## src/rtl/genius_pkg.sv

```systemverilog
// Shared definitions for the Genius memory-game round controller:
// FSM state encoding, colour codes and default timing parameters.
package genius_pkg;

  typedef enum logic [2:0] {
    ST_IDLE,
    ST_SHOW_ON,
    ST_SHOW_OFF,
    ST_WAIT_BTN,
    ST_WAIT_REL,
    ST_NEXT_LEVEL,
    ST_WIN,
    ST_LOSE
  } state_t;

  localparam logic [1:0] COLOUR_0       = 2'd0;
  localparam logic [1:0] COLOUR_1       = 2'd1;
  localparam logic [1:0] COLOUR_2       = 2'd2;
  localparam logic [1:0] COLOUR_INVALID = 2'd3;

  localparam int DEF_ON_TICKS      = 4;
  localparam int DEF_OFF_TICKS     = 2;
  localparam int DEF_TIMEOUT_TICKS = 20;
  localparam int DEF_MAX_LEVEL     = 15;

endpackage

```

## src/rtl/genius_btn_edge.sv

```systemverilog
// Player button press detector: keeps the previous button sample and
// reports a new press together with its decoded colour.
module genius_btn_edge
  import genius_pkg::*;
(
  input  logic       clock,
  input  logic       reset,
  input  logic [2:0] i_btn,
  output logic       o_press,
  output logic       o_oneHot,
  output logic [1:0] o_colour
);

  logic [2:0] r_btnPrev;

  always_ff @(posedge clock) begin
    if (reset) begin
      r_btnPrev <= 3'b000;
    end else begin
      r_btnPrev <= i_btn;
    end
  end

  // A press only counts when every button was released the cycle before.
  assign o_press = (i_btn != 3'b000) && (r_btnPrev == 3'b000);

  always_comb begin
    o_oneHot = 1'b1;
    o_colour = COLOUR_INVALID;
    case (i_btn)
      3'b001:  o_colour = COLOUR_0;
      3'b010:  o_colour = COLOUR_1;
      3'b100:  o_colour = COLOUR_2;
      default: o_oneHot = 1'b0;
    endcase
  end

endmodule

```

## src/rtl/genius_round_ctrl.sv

```systemverilog
// Genius round controller: shows the colour sequence for the current level,
// then checks the player's presses against it, advancing to WIN or LOSE.
module genius_round_ctrl
  import genius_pkg::*;
#(
  parameter int ON_TICKS      = DEF_ON_TICKS,
  parameter int OFF_TICKS     = DEF_OFF_TICKS,
  parameter int TIMEOUT_TICKS = DEF_TIMEOUT_TICKS,
  parameter int MAX_LEVEL     = DEF_MAX_LEVEL
) (
  input  logic       clock,
  input  logic       reset,
  input  logic       start,
  input  logic       tick,
  input  logic [2:0] btn,
  input  logic [1:0] seq_value,
  output logic [3:0] seq_addr,
  output logic [3:0] level,
  output logic       show_valid,
  output logic [1:0] show_value,
  output logic       busy,
  output logic       win,
  output logic       lose
);

  localparam logic [7:0] ON_LAST      = 8'(ON_TICKS - 1);
  localparam logic [7:0] OFF_LAST     = 8'(OFF_TICKS - 1);
  localparam logic [7:0] TIMEOUT_LAST = 8'(TIMEOUT_TICKS - 1);
  localparam logic [3:0] LEVEL_LAST   = 4'(MAX_LEVEL);

  state_t     r_state;
  state_t     w_nextState;
  logic [7:0] r_timer;
  logic [3:0] r_seqAddr;
  logic [3:0] w_nextAddr;
  logic [3:0] r_level;
  logic [3:0] w_nextLevel;
  logic       r_startPrev;
  logic       w_startEdge;
  logic       w_press;
  logic       w_oneHot;
  logic [1:0] w_colour;

  genius_btn_edge u_btnEdge (
    .clock    (clock),
    .reset    (reset),
    .i_btn    (btn),
    .o_press  (w_press),
    .o_oneHot (w_oneHot),
    .o_colour (w_colour)
  );

  assign w_startEdge = start && !r_startPrev;

  always_comb begin
    w_nextState = r_state;
    w_nextAddr  = r_seqAddr;
    w_nextLevel = r_level;
    case (r_state)
      ST_IDLE, ST_WIN, ST_LOSE: begin
        if (w_startEdge) begin
          w_nextState = ST_SHOW_ON;
          w_nextAddr  = 4'd0;
          w_nextLevel = 4'd0;
        end
      end
      ST_SHOW_ON: begin
        if (tick && r_timer == ON_LAST) w_nextState = ST_SHOW_OFF;
      end
      ST_SHOW_OFF: begin
        if (tick && r_timer == OFF_LAST) begin
          if (r_seqAddr == r_level) begin
            w_nextAddr  = 4'd0;
            w_nextState = ST_WAIT_BTN;
          end else begin
            w_nextAddr  = r_seqAddr + 4'd1;
            w_nextState = ST_SHOW_ON;
          end
        end
      end
      ST_WAIT_BTN: begin
        // A press landing on the final timeout tick still gets judged.
        if (w_press) begin
          w_nextState = (w_oneHot && w_colour == seq_value) ? ST_WAIT_REL : ST_LOSE;
        end else if (tick && r_timer == TIMEOUT_LAST) begin
          w_nextState = ST_LOSE;
        end
      end
      ST_WAIT_REL: begin
        if (btn == 3'b000) begin
          if (r_seqAddr == r_level) begin
            w_nextState = ST_NEXT_LEVEL;
          end else begin
            w_nextAddr  = r_seqAddr + 4'd1;
            w_nextState = ST_WAIT_BTN;
          end
        end
      end
      ST_NEXT_LEVEL: begin
        if (r_level == LEVEL_LAST) begin
          w_nextState = ST_WIN;
        end else begin
          w_nextLevel = r_level + 4'd1;
          w_nextAddr  = 4'd0;
          w_nextState = ST_SHOW_ON;
        end
      end
      default: w_nextState = ST_IDLE;
    endcase
  end

  // The timer restarts on every state change so each phase measures from its entry.
  always_ff @(posedge clock) begin
    if (reset) begin
      r_state     <= ST_IDLE;
      r_timer     <= 8'd0;
      r_seqAddr   <= 4'd0;
      r_level     <= 4'd0;
      r_startPrev <= 1'b0;
    end else begin
      r_state     <= w_nextState;
      r_seqAddr   <= w_nextAddr;
      r_level     <= w_nextLevel;
      r_startPrev <= start;
      if (w_nextState != r_state) begin
        r_timer <= 8'd0;
      end else if (tick && r_timer != 8'hFF) begin
        r_timer <= r_timer + 8'd1;
      end
    end
  end

  assign seq_addr   = r_seqAddr;
  assign level      = r_level;
  assign show_valid = (r_state == ST_SHOW_ON);
  assign show_value = show_valid ? seq_value : COLOUR_0;
  assign busy       = !(r_state == ST_IDLE || r_state == ST_WIN || r_state == ST_LOSE);
  assign win        = (r_state == ST_WIN);
  assign lose       = (r_state == ST_LOSE);

endmodule

```

## config.mk

```make
export PLATFORM = asap7
export DESIGN_NAME = genius_round_ctrl
export DESIGN_NICKNAME = d
export VERILOG_FILES = /design/src/rtl/genius_pkg.sv /design/src/rtl/genius_btn_edge.sv /design/src/rtl/genius_round_ctrl.sv
export SDC_FILE = /design/constraint.sdc
export NUM_CORES = 1
export LEC_CHECK = 0
export ABC_AREA = 1
export BUFFER_PORTS_ARGS = -buffer_cell BUFx2_ASAP7_75t_R
export CORE_MARGIN = 1
export CORE_UTILIZATION = 53
export CORNER = WC
export DETAILED_ROUTE_END_ITERATION = 6
export PLACE_DENSITY = 0.78
export SLEW_MARGIN = 20
export SYNTH_ARGS = -nofsm -noshare
export SYNTH_HDL_FRONTEND = slang
export SYNTH_SLANG_ARGS = --single-unit
```

## constraint.sdc

```tcl
# times in ps, capacitances in fF
create_clock -name clock -period 380 [get_ports clock]
set_input_delay 19 -clock clock [delete_from_list [all_inputs] [get_ports clock]]
set_output_delay 19 -clock clock [all_outputs]
set_load 1 [all_outputs]
```

==> results of run 1 <==
==> critical path, stage by stage, from the launching register on <==
cell,delay (ps)
DFFHQNx1,108
BUFx3,42
NAND3x1,23
AOI21x1,23
NOR2x1,29
NAND2x1,20
NOR2x1,27
NAND2x1,23
AOI21x1,28
NAND2x2,35
NOR2x1,22
==> layout make-up <==
class	instances	area (µm²)
inverter	33	1.55
fill	239	11.2
clock buffer	4	0.423
timing repair buffer	83	6.42
tap	48	1.40
sequential	23	6.71
multi-input combinational	151	16.0
==> flip-flops by register name (all words and copies together), names as in the netlist <==
signal               count
r_startPrev              1
seq_addr                 4
r_timer                  8
u_btnEdge.r_btnPrev      3
r_state                  3
level                    4
==> per-layer routing <==
| layer | vias to the layer above | GRT usage | part of all wire |
|---|---|---|---|
| M1 | 838 | - | - |
| M2 | 1030 | 0.165 | 0.38 |
| M3 | 82 | 0.168 | 0.50 |
| M4 | 19 | 0.0160 | 0.073 |
| M5 | 0 | 0.0256 | 0.040 |
| M6 | 0 | 0 | 0 |
| M7 | - | 0 | 0 |
==> cells in the final DEF (no fill, tap or decap) <==
| cell | count |
|---|---|
| OAI21x1 | 11 |
| NAND2x2 | 1 |
| OA21x2 | 5 |
| XOR2x2 | 10 |
| AND3x4 | 1 |
| INVx2 | 4 |
| BUFx6f | 4 |
| OR4x1 | 1 |
| NAND3x1 | 7 |
| NOR3x1 | 3 |
| OR2x2 | 1 |
| INVx4 | 1 |
| BUFx10 | 1 |
| NOR2x1 | 31 |
| AND4x1 | 2 |
| AND3x1 | 10 |
| NOR2x2 | 2 |
| BUFx3 | 5 |
| DFFHQNx1 | 23 |
| BUFx2 | 77 |
| NAND2x1 | 19 |
| AND2x2 | 11 |
| INVx1 | 28 |
| AOI21x1 | 17 |
| XNOR2x2 | 2 |
| AO21x1 | 10 |
| OR3x1 | 7 |
==> path summary, 6_finish.rpt <==
check                            startpoint          end  slack [ps]  cells past startpoint
worst min register to register  seq_addr[3]  seq_addr[3]         110                      2
worst max register to register   r_state[0]   r_timer[7]         -19                     10
worst max-delay path             r_state[0]   r_timer[7]         -19                     10
worst min-delay path                  reset   r_state[1]           5                      3
==> power groups by stage <==
stage	clock [mW]	combinational [mW]	sequential, mW
global route	0.0354	0.0264	0.0582
detailed placement	0	0.0229	0.0604
global placement	0	0.0226	0.0604
finish	0.0334	0.0251	0.0581
floorplan	0	0.0160	0.0603
CTS	0.0336	0.0247	0.0581
==> logic make-up (layout without fill, tap and decap cells) <==
kind of cell | count (synthesis) | after routing
compound gates | 43 | 43
xor+xnor | 12 | 12
buf+inv | 40 | 120
flops | 23 | 23
simple gates | 96 | 96
==> through the flow <==
step | cells | hold slack [ps] | TNS [ps] | power, mW | cell area [µm²]
after floorplan | 214 | 28.9 | -178 | 0.0763 | 24.8
after detailed placement | 322 | 63.6 | -150 | 0.0833 | 30.6
after global placement | 322 | 62.4 | -114 | 0.0830 | 30.6
after CTS | 341 | 4.89 | -203 | 0.116 | 32.4
final | 342 | 5.34 | -201 | 0.117 | 32.5
after global routing | 342 | 3.70 | -399 | 0.120 | 32.5
==> timing repair <==
item                       4_1_cts  5_1_grt
setup endpoints to repair       12       16
pin swaps                        9        7
setup buffers                    7        1
resized for setup                2        2
hold endpoints to repair        10        0
gates cloned                     0        0
hold buffers                     8        0
==> out/qor.txt, run 1 <==
Top post-synthesis cells by area - DFFHQNx1, NOR2x1, AOI21x1
Library cell with the highest instance count after synthesis - NOR2x1
Result of the run - complete, but fails checks
Part of the total power dissipated in sequential elements - 0.498
Total internal power - 83.3 µW
Synth Warn # - 1
Routed len/inst - 1.32 µm
Clk slew on worst S/H paths - 61 ps
Standard cell core area - 43.7 µm²
Via count of the first global-routing pass - 1914
Worst Max-Slew Pin Slew - 91.9 ps
Die X - 8.83 µm
Sequential fraction of the synthesis area - 0.271
Die Ht - 8.83 µm
Worst-case setup margin in the final layout - -19.2 ps
Synthesized cell area - 24.7 µm²
Critical setup path kind - flop to flop
Bufs on Longest Clock Path - 2
Via-to-Cell Ratio - 5.76
Setup violation total in the final timing report - 12
Global-route total usage across every layer - 0.0780
Hold WC Path Type - primary input to flop
Number of buffer cells added on primary ports - 22
Cell type with the highest aggregate area in the netlist - DFFHQNx1
Switching component of the power - 32.8 µW
Total half-perimeter wirelength after legalization and detailed placement - 369 µm
Flip-flop cell with the highest count after synthesis - DFFHQNx1
Fraction of final layout cells sized beyond drive strength 1 - 0.425
Insertion delay of the later-clocked pin in the worst-skew pair - 76 ps
Pins over their slew limit - 0
Wire length of the first global-routing pass - 783 µm
Clock power share - 0.286
Data arrival, critical path - 455 ps
WL M3 - 227 µm
M2 wire length - 173 µm
Pin count of the biggest net entering global routing - 14
Number of hold violations in the final report - 0
Fraction of registers with async set/reset - 0
Final design utilization - 0.744
Post-synthesis cell type count - 25
Switching share of total power - 0.281
Post-route ant nets - 0
Area share of the leading cell type in the synthesized netlist - 0.271
GPL Wtd Cong - 0.501
Die Footprint - 77.9 µm²
Detailed-route DRC error count - 0
Initial Util - 0.565
Number of vias after detailed routing - 1969
Clock period minus worst slack - 399 ps
Antenna diode count - 0
Max-Slew Margin vs Limit - 0.713
Total length of routed M4 wires - 33 µm
RSZ-0062 raised after global routing - yes
Number of buffers inserted during clock tree synthesis - 3
Violated checks - setup timing
Peak Freq - 2500 MHz
Leak Pwr - 463 nW
Type of element launching the critical path - flop
Row count - 24
Fraction of synthesized cell area in xor and xnor cells - 0.0779
Maximum level of the CTS H-tree - 1
Largest family of logic cells by synthesized area - simple AND/OR/NAND/NOR gates
Sink count of the clock tree - 23
Pre-CTS setup slack - -19.5 ps
Total detailed-routing wirelength - 452 µm
Basic-gate share of the synthesized area counting and, or, nand and nor cells - 0.376
Length of the first detailed-routing pass in iterations - 2
Max-capacitance violation count - 0
Worst ir drop on vdd - 0.00143 V
Layout net count - 304
Most common library cells after synthesis - NOR2x1, INVx1, DFFHQNx1
Total gr overflow - 0
Post-synthesis share of cell area spent on full adders, half adders and majority gates - 0
Fraction of the mapped netlist area in compound gates - 0.188
Synthesized net count - 223
Worst-path maximum fanout - 8
Setup skew after layout - 9.99 ps
Nature of the critical path endpoint - flop
CTS tree - built
Total I/O pin count - 23
DR iter-0 viols - 45
Signed area change from the synthesized netlist to the final layout - 31.6%
Endpoint required time on the critical path - 436 ps
Number of synthesized register bits - 23
Buffer type at the clock tree root - BUFx2
Final period utilization - 1.05
Per-instance average area after synthesis - 0.115 µm²
Cells after synthesis - 214
Logic gate share of total power - 0.216
Pwr per Cell Area - 3580 nW/µm²
(Power assumes the default switching activity.)
==> inputs of run 2 (changes only) <==
--- a/config.mk
+++ b/config.mk
@@ -7,6 +7,7 @@
 export LEC_CHECK = 0
 export ABC_AREA = 1
 export BUFFER_PORTS_ARGS = -buffer_cell BUFx2_ASAP7_75t_R
+export CORE_ASPECT_RATIO = 0.5
 export CORE_MARGIN = 1
 export CORE_UTILIZATION = 53
 export CORNER = WC
==> run 2 against run 1 <==
  * The flow still finishes with violations (setup timing)
  * Maximum frequency shrank 2.8%
  * Clock power shrank 1%
  * Setup slack got worse by 11 ps
  * Die area up 2.1%
  * Clock skew shrank 0.76 ps
  * First-iteration DRC count shrank 62%
  * Largest power group unchanged
  * Highest routed layer unchanged
==> out/qor.txt, run 2 (same netlist as run 1, synthesis figures left out) <==
GPL Wtd Cong - 0.560 (was 0.501)
Commonest non-fill, non-tap cell in the layout - BUFx2 (unchanged)
Final design utilization - 0.748 (was 0.744)
Die Ht - 6.83 µm (was 8.83 µm)
Worst r2r src - r_state[0] (unchanged)
Critical setup path kind - flop to flop (unchanged)
Fraction of final layout cells sized beyond drive strength 1 - 0.446 (was 0.425)
Overall power consumption - 117 µW (about the same)
Type of element launching the critical path - flop (unchanged)
Endpoint required time on the critical path - 438 ps (was 436 ps)
M2 wire length - 184 µm (was 173 µm)
Worst Max-Slew Pin Slew - 75.3 ps (was 91.9 ps)
Hold Crit Endpoint - u_btnEdge.r_btnPrev[0] (was r_state[1])
Row count - 17 (was 24)
Post-Place Cell Area - 30.3 µm² (was 30.6 µm²)
Number of vias after detailed routing - 1960 (was 1969)
Pwr per Cell Area - 3530 nW/µm² (was 3580 nW/µm²)
Wire length of the first global-routing pass - 789 µm (was 783 µm)
Total length of routed M4 wires - 26 µm (was 33 µm)
Sink count of the clock tree - 23 (unchanged)
Highest-delay cell along the critical path - DFFHQNx1 (unchanged)
Result of the run - complete, but fails checks (unchanged)
Total I/O pin count - 23 (unchanged)
Hold WC Path Type - primary input to flop (unchanged)
End of the worst register-to-register path - r_timer[5] (was r_timer[7])
Final cell area excluding filler cells - 33.0 µm² (was 32.5 µm²)
RSZ-0062 raised after global routing - yes (unchanged)
Leading cell types in the layout, fill and taps excluded - BUFx2, NOR2x1, INVx1 (unchanged)
Worst-path maximum fanout - 8 (unchanged)
Insertion delay of the later-clocked pin in the worst-skew pair - 75 ps (was 76 ps)
Max FFs per register - 8 (unchanged)
Antenna diode count - 0 (unchanged)
Setup skew after layout - 9.23 ps (was 9.99 ps)
Global-route total usage across every layer - 0.0763 (was 0.0780)
Worst Min Path Start - btn[0] (was reset)
Post-route ant nets - 0 (unchanged)
Detailed-route DRC error count - 0 (unchanged)
Setup violation total in the final timing report - 16 (was 12)
Maximum single-stage delay on the critical path - 115 ps (was 108 ps)
Bufs on Longest Clock Path - 2 (unchanged)
Number of hold violations in the final report - 0 (unchanged)
Total detailed-routing wirelength - 454 µm (was 452 µm)
Maximum level of the CTS H-tree - 1 (unchanged)
Clock period minus worst slack - 411 ps (was 399 ps)
Max-Slew Margin vs Limit - 0.765 (was 0.713)
Number of buffers inserted during clock tree synthesis - 3 (unchanged)
Peak Freq - 2440 MHz (was 2500 MHz)
Leak Pwr - 485 nW (was 463 nW)
Layout net count - 308 (was 304)
Standard cell core area - 44.1 µm² (was 43.7 µm²)
Number of cells on the worst hold path - 3 (unchanged)
Worst Reg2Reg Path Length in Cells - 10 (unchanged)
Total half-perimeter wirelength after legalization and detailed placement - 346 µm (was 369 µm)
Signed area change from the synthesized netlist to the final layout - 33.5% (was 31.6%)
Pins over their slew limit - 0 (unchanged)
Total gr overflow - 0 (unchanged)
CTS tree - built (unchanged)
Hold slack - 5.09 ps (was 5.34 ps)
Worst path most repeated cell - NOR2x1 (unchanged)
Cell-by-cell listing of the critical path - BUFx3 -> NAND3x2 -> AOI21x1 -> NOR2x1 -> NAND2x1 -> NOR2x1 -> NAND2x1 -> AOI21x1 -> NAND2x2 -> NOR2x1 (was BUFx3 -> NAND3x1 -> AOI21x1 -> NOR2x1 -> NAND2x1 -> NOR2x1 -> NAND2x1 -> AOI21x1 -> NAND2x2 -> NOR2x1)
Violated checks - setup timing (unchanged)
Worst ir drop on vdd - 0.00195 V (was 0.00143 V)
Initial Util - 0.560 (was 0.565)
Number of buffer cells added on primary ports - 22 (unchanged)
Final period utilization - 1.08 (was 1.05)
Routed len/inst - 1.37 µm (was 1.32 µm)
Largest Register - r_timer (unchanged)
Die X - 11.7 µm (was 8.83 µm)
Die Footprint - 79.6 µm² (was 77.9 µm²)
Clk slew on worst S/H paths - 67 ps (was 61 ps)
Buffer type at the clock tree root - BUFx2 (unchanged)
Length of the first detailed-routing pass in iterations - 3 (was 2)
Data arrival, critical path - 468 ps (was 455 ps)
R2R Setup Slk - -31 ps (was -19 ps)
WL M3 - 228 µm (was 227 µm)
Via count of the first global-routing pass - 1923 (was 1914)
Nature of the critical path endpoint - flop (unchanged)
DR iter-0 viols - 17 (was 45)
Worst-case setup margin in the final layout - -30.6 ps (was -19.2 ps)
Pin count of the biggest net entering global routing - 14 (unchanged)
Via-to-Cell Ratio - 5.90 (was 5.76)
Max-capacitance violation count - 0 (unchanged)
[run 2: changes by cell type in the layout (fill, tap and decap cells not counted)]
cell     before  now
BUFx3         5    8
BUFx6f        4    7
BUFx2        77   75
NOR2x1       31   29
NOR2x2        2    4
NAND2x1      19   18
NAND2x2       1    2
NAND3x1       7    6
NAND3x2       0    1
[run 2: worst max path at each step]
| stage | start | end | slack, ps | depth (start not counted) |
|---|---|---|---|---|
| after floorplan | r_timer[0] | r_timer[3] | -31 | 9 |
| after detailed placement | r_state[0] | r_timer[5] | -16 | 10 |
| after global routing | r_state[0] | r_timer[7] | -48 | 10 |
| after CTS | r_state[2] | r_timer[3] | -20 | 11 |
| final | r_state[0] | r_timer[5] | -31 | 10 |
| after global placement | r_state[0] | r_timer[7] | -10 | 10 |
[run 2: metrics by stage]
stage               setup WS [ps]  cells  TNS, ps
floorplan                   -31.4    214     -178
global placement            -9.79    307    -83.1
detailed placement          -15.8    307     -129
CTS                         -19.7    330     -181
global route                -47.6    332     -574
finish                      -30.6    332     -311
[run 2: where the power goes]
part	internal, mW	switching (mW)
sequential	0.0572	0.000944
combinational	0.0112	0.0138
clock	0.0151	0.0178
total	0.0835	0.0326
[run 2: final cells by class]
| class | instances | area (µm²) |
|---|---|---|
| Clock buffer | 4 | 0.423 |
| Fill cell | 228 | 11.1 |
| Inverter | 33 | 1.55 |
| Multi-Input combinational cell | 151 | 16.3 |
| Sequential cell | 23 | 6.71 |
| Tap cell | 34 | 0.991 |
| Timing Repair Buffer | 87 | 6.97 |
[run 2: critical path, delay by kind of cell (launching register included)]
kind | cells | cell delay (ps)
flops | 1 | 115
simple gates | 7 | 181
buf+inv | 1 | 48
compound gates | 2 | 50
[run 2: repair_timing]
| item | in CTS | in global routing |
|---|---|---|
| hold buffers | 10 | 0 |
| endpoints found under the hold margin | 10 | 0 |
| pin swaps | 21 | 16 |
| setup endpoints to repair | 14 | 18 |
| setup buffers | 9 | 3 |
| gates resized for setup | 8 | 6 |
[run 2: per-layer routing]
layer  vias to the layer above  part of all wire  global-route usage
M7                           -                 0                   0
M2                        1026              0.41               0.161
M6                           0                 0                   0
M1                         845                 -                   -
M5                           0             0.033              0.0168
M4                          21             0.057              0.0191
M3                          68              0.50               0.171
==> inputs of run 3 (changes only) <==
--- a/config.mk
+++ b/config.mk
@@ -5,14 +5,13 @@
 export SDC_FILE = /design/constraint.sdc
 export NUM_CORES = 1
 export LEC_CHECK = 0
-export ABC_AREA = 1
 export BUFFER_PORTS_ARGS = -buffer_cell BUFx2_ASAP7_75t_R
 export CORE_ASPECT_RATIO = 0.5
 export CORE_MARGIN = 1
-export CORE_UTILIZATION = 53
+export CORE_UTILIZATION = 52
 export CORNER = WC
 export DETAILED_ROUTE_END_ITERATION = 6
-export PLACE_DENSITY = 0.78
+export PLACE_DENSITY = 0.77
 export SLEW_MARGIN = 20
 export SYNTH_ARGS = -nofsm -noshare
 export SYNTH_HDL_FRONTEND = slang
==> run 3 against run 2 <==
  * The flow still finishes with violations (setup timing)
  * Setup slack lost 20 ps
  * Area after synthesis shrank 10%
  * Clock skew shrank 2.3 ps
  * Hold slack lost 3.5 ps
  * Largest cell class unchanged
==> out/qor.txt, run 3 <==
Result of the run - complete, but fails checks (unchanged)
Violated checks - setup timing (unchanged)
Total I/O pin count - 23 (unchanged)
Number of buffers inserted during clock tree synthesis - 3 (unchanged)
Layer with the highest usage after global routing - M3 (unchanged)
Cell-by-cell listing of the critical path - BUFx3 -> XNOR2x2 -> AND4x2 -> AND2x2 -> OA31x2 -> OA211x2 -> OA211x2 (was BUFx3 -> NAND3x2 -> AOI21x1 -> NOR2x1 -> NAND2x1 -> NOR2x1 -> NAND2x1 -> AOI21x1 -> NAND2x2 -> NOR2x1)
Pins over their slew limit - 0 (unchanged)
Number of vias after detailed routing - 1911 (was 1960)
Setup violation total in the final timing report - 18 (was 16)
Type of element launching the critical path - flop (unchanged)
Max-Slew Margin vs Limit - 0.641 (was 0.765)
Buffer type at the clock tree root - BUFx2 (unchanged)
Number of hold violations in the final report - 0 (unchanged)
Cells after synthesis - 183 (was 214)
R2R Setup Slk - -51 ps (was -31 ps)
Post-route ant nets - 0 (unchanged)
Synthesized net count - 192 (was 223)
Number of buffer cells added on primary ports - 22 (unchanged)
Sink count of the clock tree - 23 (unchanged)
Synthesized cell area - 22.2 µm² (was 24.7 µm²)
Worst Max-Slew Pin Slew - 115 ps (was 75.3 ps)
Post-synthesis cell type count - 36 (was 25)
Sequential fraction of the synthesis area - 0.302 (was 0.271)
Fraction of final layout cells sized beyond drive strength 1 - 0.554 (was 0.446)
DR iter-0 viols - 27 (was 17)
Clock period minus worst slack - 431 ps (was 411 ps)
Flip-flop cell with the highest count after synthesis - DFFHQNx1 (unchanged)
Nature of the critical path endpoint - flop (unchanged)
CTS tree - built (unchanged)
Cell type with the highest aggregate area in the netlist - DFFHQNx1 (unchanged)
GPL Wtd Cong - 0.579 (was 0.560)
Final period utilization - 1.13 (was 1.08)
Detailed-route DRC error count - 0 (unchanged)
RSZ-0062 raised after global routing - yes (unchanged)
Library cell with the highest instance count after synthesis - INVx1 (was NOR2x1)
Initial Util - 0.560 (about the same)
Number of synthesized register bits - 23 (unchanged)
M3 Use GR - 0.175 (was 0.171)
Row count - 16 (was 17)
Die Ht - 6.62 µm (was 6.83 µm)
Area share of the leading cell type in the synthesized netlist - 0.302 (was 0.271)
Clk slew on worst S/H paths - 64 ps (was 67 ps)
Fraction of registers with async set/reset - 0 (unchanged)
Leading cell types in the layout, fill and taps excluded - BUFx2, INVx1, DFFHQNx1 (was BUFx2, NOR2x1, INVx1)
Commonest non-fill, non-tap cell in the layout - BUFx2 (unchanged)
Hold WC Path Type - primary input to flop (unchanged)
Total detailed-routing wirelength - 463 µm (was 454 µm)
Worst-path maximum fanout - 8 (unchanged)
Max-capacitance violation count - 0 (unchanged)
Largest Register - r_timer (unchanged)
Data arrival, critical path - 486 ps (was 468 ps)
Hold slack - 1.60 ps (was 5.09 ps)
Buffers plus inverters on the worst setup path - 1 (unchanged)
Via-to-Cell Ratio - 6.54 (was 5.90)
Worst r2r src - level[0] (was r_state[0])
Routed len/inst - 1.59 µm (was 1.37 µm)
Number of cells on the worst hold path - 3 (unchanged)
Synth Warn # - 1 (unchanged)
Pre-CTS setup slack - -42.9 ps (was -15.8 ps)
Die Footprint - 74.4 µm² (was 79.6 µm²)
Length of the first detailed-routing pass in iterations - 3 (unchanged)
Layout net count - 270 (was 308)
Global-route total usage across every layer - 0.0814 (was 0.0763)
End of the worst register-to-register path - r_timer[0] (was r_timer[5])
Standard cell core area - 39.7 µm² (was 44.1 µm²)
Bufs on Longest Clock Path - 2 (unchanged)
Die X - 11.2 µm (was 11.7 µm)
Top post-synthesis cells by area - DFFHQNx1, AND2x2, AND3x1 (was DFFHQNx1, NOR2x1, AOI21x1)
Max FFs per register - 8 (unchanged)
Pin count of the biggest net entering global routing - 14 (unchanged)
Leak Pwr - 451 nW (was 485 nW)
Inst Count DP - 278 (was 307)
M4 track demand over resource - 0.0279 (was 0.0191)
Insertion delay of the later-clocked pin in the worst-skew pair - 74 ps (was 75 ps)
Setup skew after layout - 6.94 ps (was 9.23 ps)
Peak Freq - 2320 MHz (was 2440 MHz)
Worst Reg2Reg Path Length in Cells - 7 (was 10)
Overall power consumption - 114 µW (was 117 µW)
Final TNS setup - -606 ps (was -311 ps)
Top cell family by delay on the critical path - compound AO/OA/AOI/OAI gates (was simple AND/OR/NAND/NOR gates)
Total gr overflow - 0 (unchanged)
Worst-case setup margin in the final layout - -50.8 ps (was -30.6 ps)
Via count of the first global-routing pass - 1782 (was 1923)
Global-route M2 utilization - 0.173 (was 0.161)
Non-filler cells in the finished layout - 292 (was 332)
Worst path most repeated cell - OA211x2 (was NOR2x1)
Signed area change from the synthesized netlist to the final layout - 32.9% (was 33.5%)
Worst ir drop on vdd - 0.00143 V (was 0.00195 V)
Highest-delay cell along the critical path - DFFHQNx1 (unchanged)
Hold Crit Endpoint - u_btnEdge.r_btnPrev[2] (was u_btnEdge.r_btnPrev[0])
Maximum single-stage delay on the critical path - 102 ps (was 115 ps)
Antenna diode count - 0 (unchanged)
Total half-perimeter wirelength after legalization and detailed placement - 362 µm (was 346 µm)
Maximum level of the CTS H-tree - 1 (unchanged)
Pwr per Cell Area - 3860 nW/µm² (was 3530 nW/µm²)
Wire length of the first global-routing pass - 774 µm (was 789 µm)
Most common library cells after synthesis - INVx1, DFFHQNx1, AND2x2 (was NOR2x1, INVx1, DFFHQNx1)
Worst Min Path Start - btn[2] (was btn[0])
Critical setup path kind - flop to flop (unchanged)
Per-instance average area after synthesis - 0.121 µm² (was 0.115 µm²)
Endpoint required time on the critical path - 435 ps (was 438 ps)
-- run 3: worst register-to-register path, stage by stage, from the launching register on --
cell and delay [ps]:
DFFHQNx1 102, BUFx3 38, XNOR2x2 43, AND4x2 55, AND2x2 34, OA31x2 37, OA211x2 57, OA211x2 46
-- run 3: worst max path at each step --
stage                 end       start  cells past startpoint  slack (ps)
2_1_floorplan  r_timer[0]  r_state[1]                      7         -65
3_3_place_gp   r_timer[0]    level[2]                      6         -38
3_5_place_dp   r_timer[0]  r_state[1]                      6         -43
4_1_cts        r_timer[0]    level[3]                      7         -49
5_1_grt        r_timer[0]    level[3]                      7         -62
6_report       r_timer[0]    level[0]                      7         -51
-- run 3: where the power goes --
group / total (mW) / internal, mW / switching [mW] / leakage (nW)
sequential: 0.0581 / 0.0572 / 0.000831 / 59.7
clock: 0.0330 / 0.0151 / 0.0179 / 7.07
combinational: 0.0229 / 0.0122 / 0.0103 / 384
-- run 3: through the flow --
| step | util | instance area, µm² |
|---|---|---|
| after global routing | 0.744 | 29.5 |
| after detailed placement | 0.700 | 27.8 |
| final | 0.744 | 29.5 |
| after global placement | 0.700 | 27.8 |
| after CTS | 0.739 | 29.3 |
| after floorplan | - | 22.3 |
-- run 3: logic make-up (layout without fill, tap and decap cells) --
kind of cell	after synthesis	count (layout)	synth area share
xor gates and xnor gates	9	9	0.0650
AOI/OAI and AO/OA	35	35	0.195
DFF	23	23	0.302
buffers and inverters	37	114	0.101
and+or+nand+nor	79	79	0.336
-- run 3: final cells by class --
class,count,area (µm²)
Sequential cell,23,6.71
Fill cell,216,10.2
Tap cell,32,0.933
Clock buffer,4,0.423
Timing Repair Buffer,83,6.65
Multi-Input combinational cell,123,13.6
Inverter,27,1.22
-- run 3: metal layers --
layer	part of all wire	vias to the layer above	wire length (µm)
M1	-	780	-
M2	0.37	1011	173
M3	0.50	105	232
M4	0.095	15	44
M5	0.028	0	13
M6	0	0	0
M7	0	-	0
-- run 3: what timing repair did --
action / CTS / global route
hold buffers: 6 / 0
setup buffers: 4 / 0
endpoints found under the hold margin: 4 / 0
pin swaps: 17 / 13
setup endpoints to repair: 19 / 19
gates resized for setup: 11 / 5
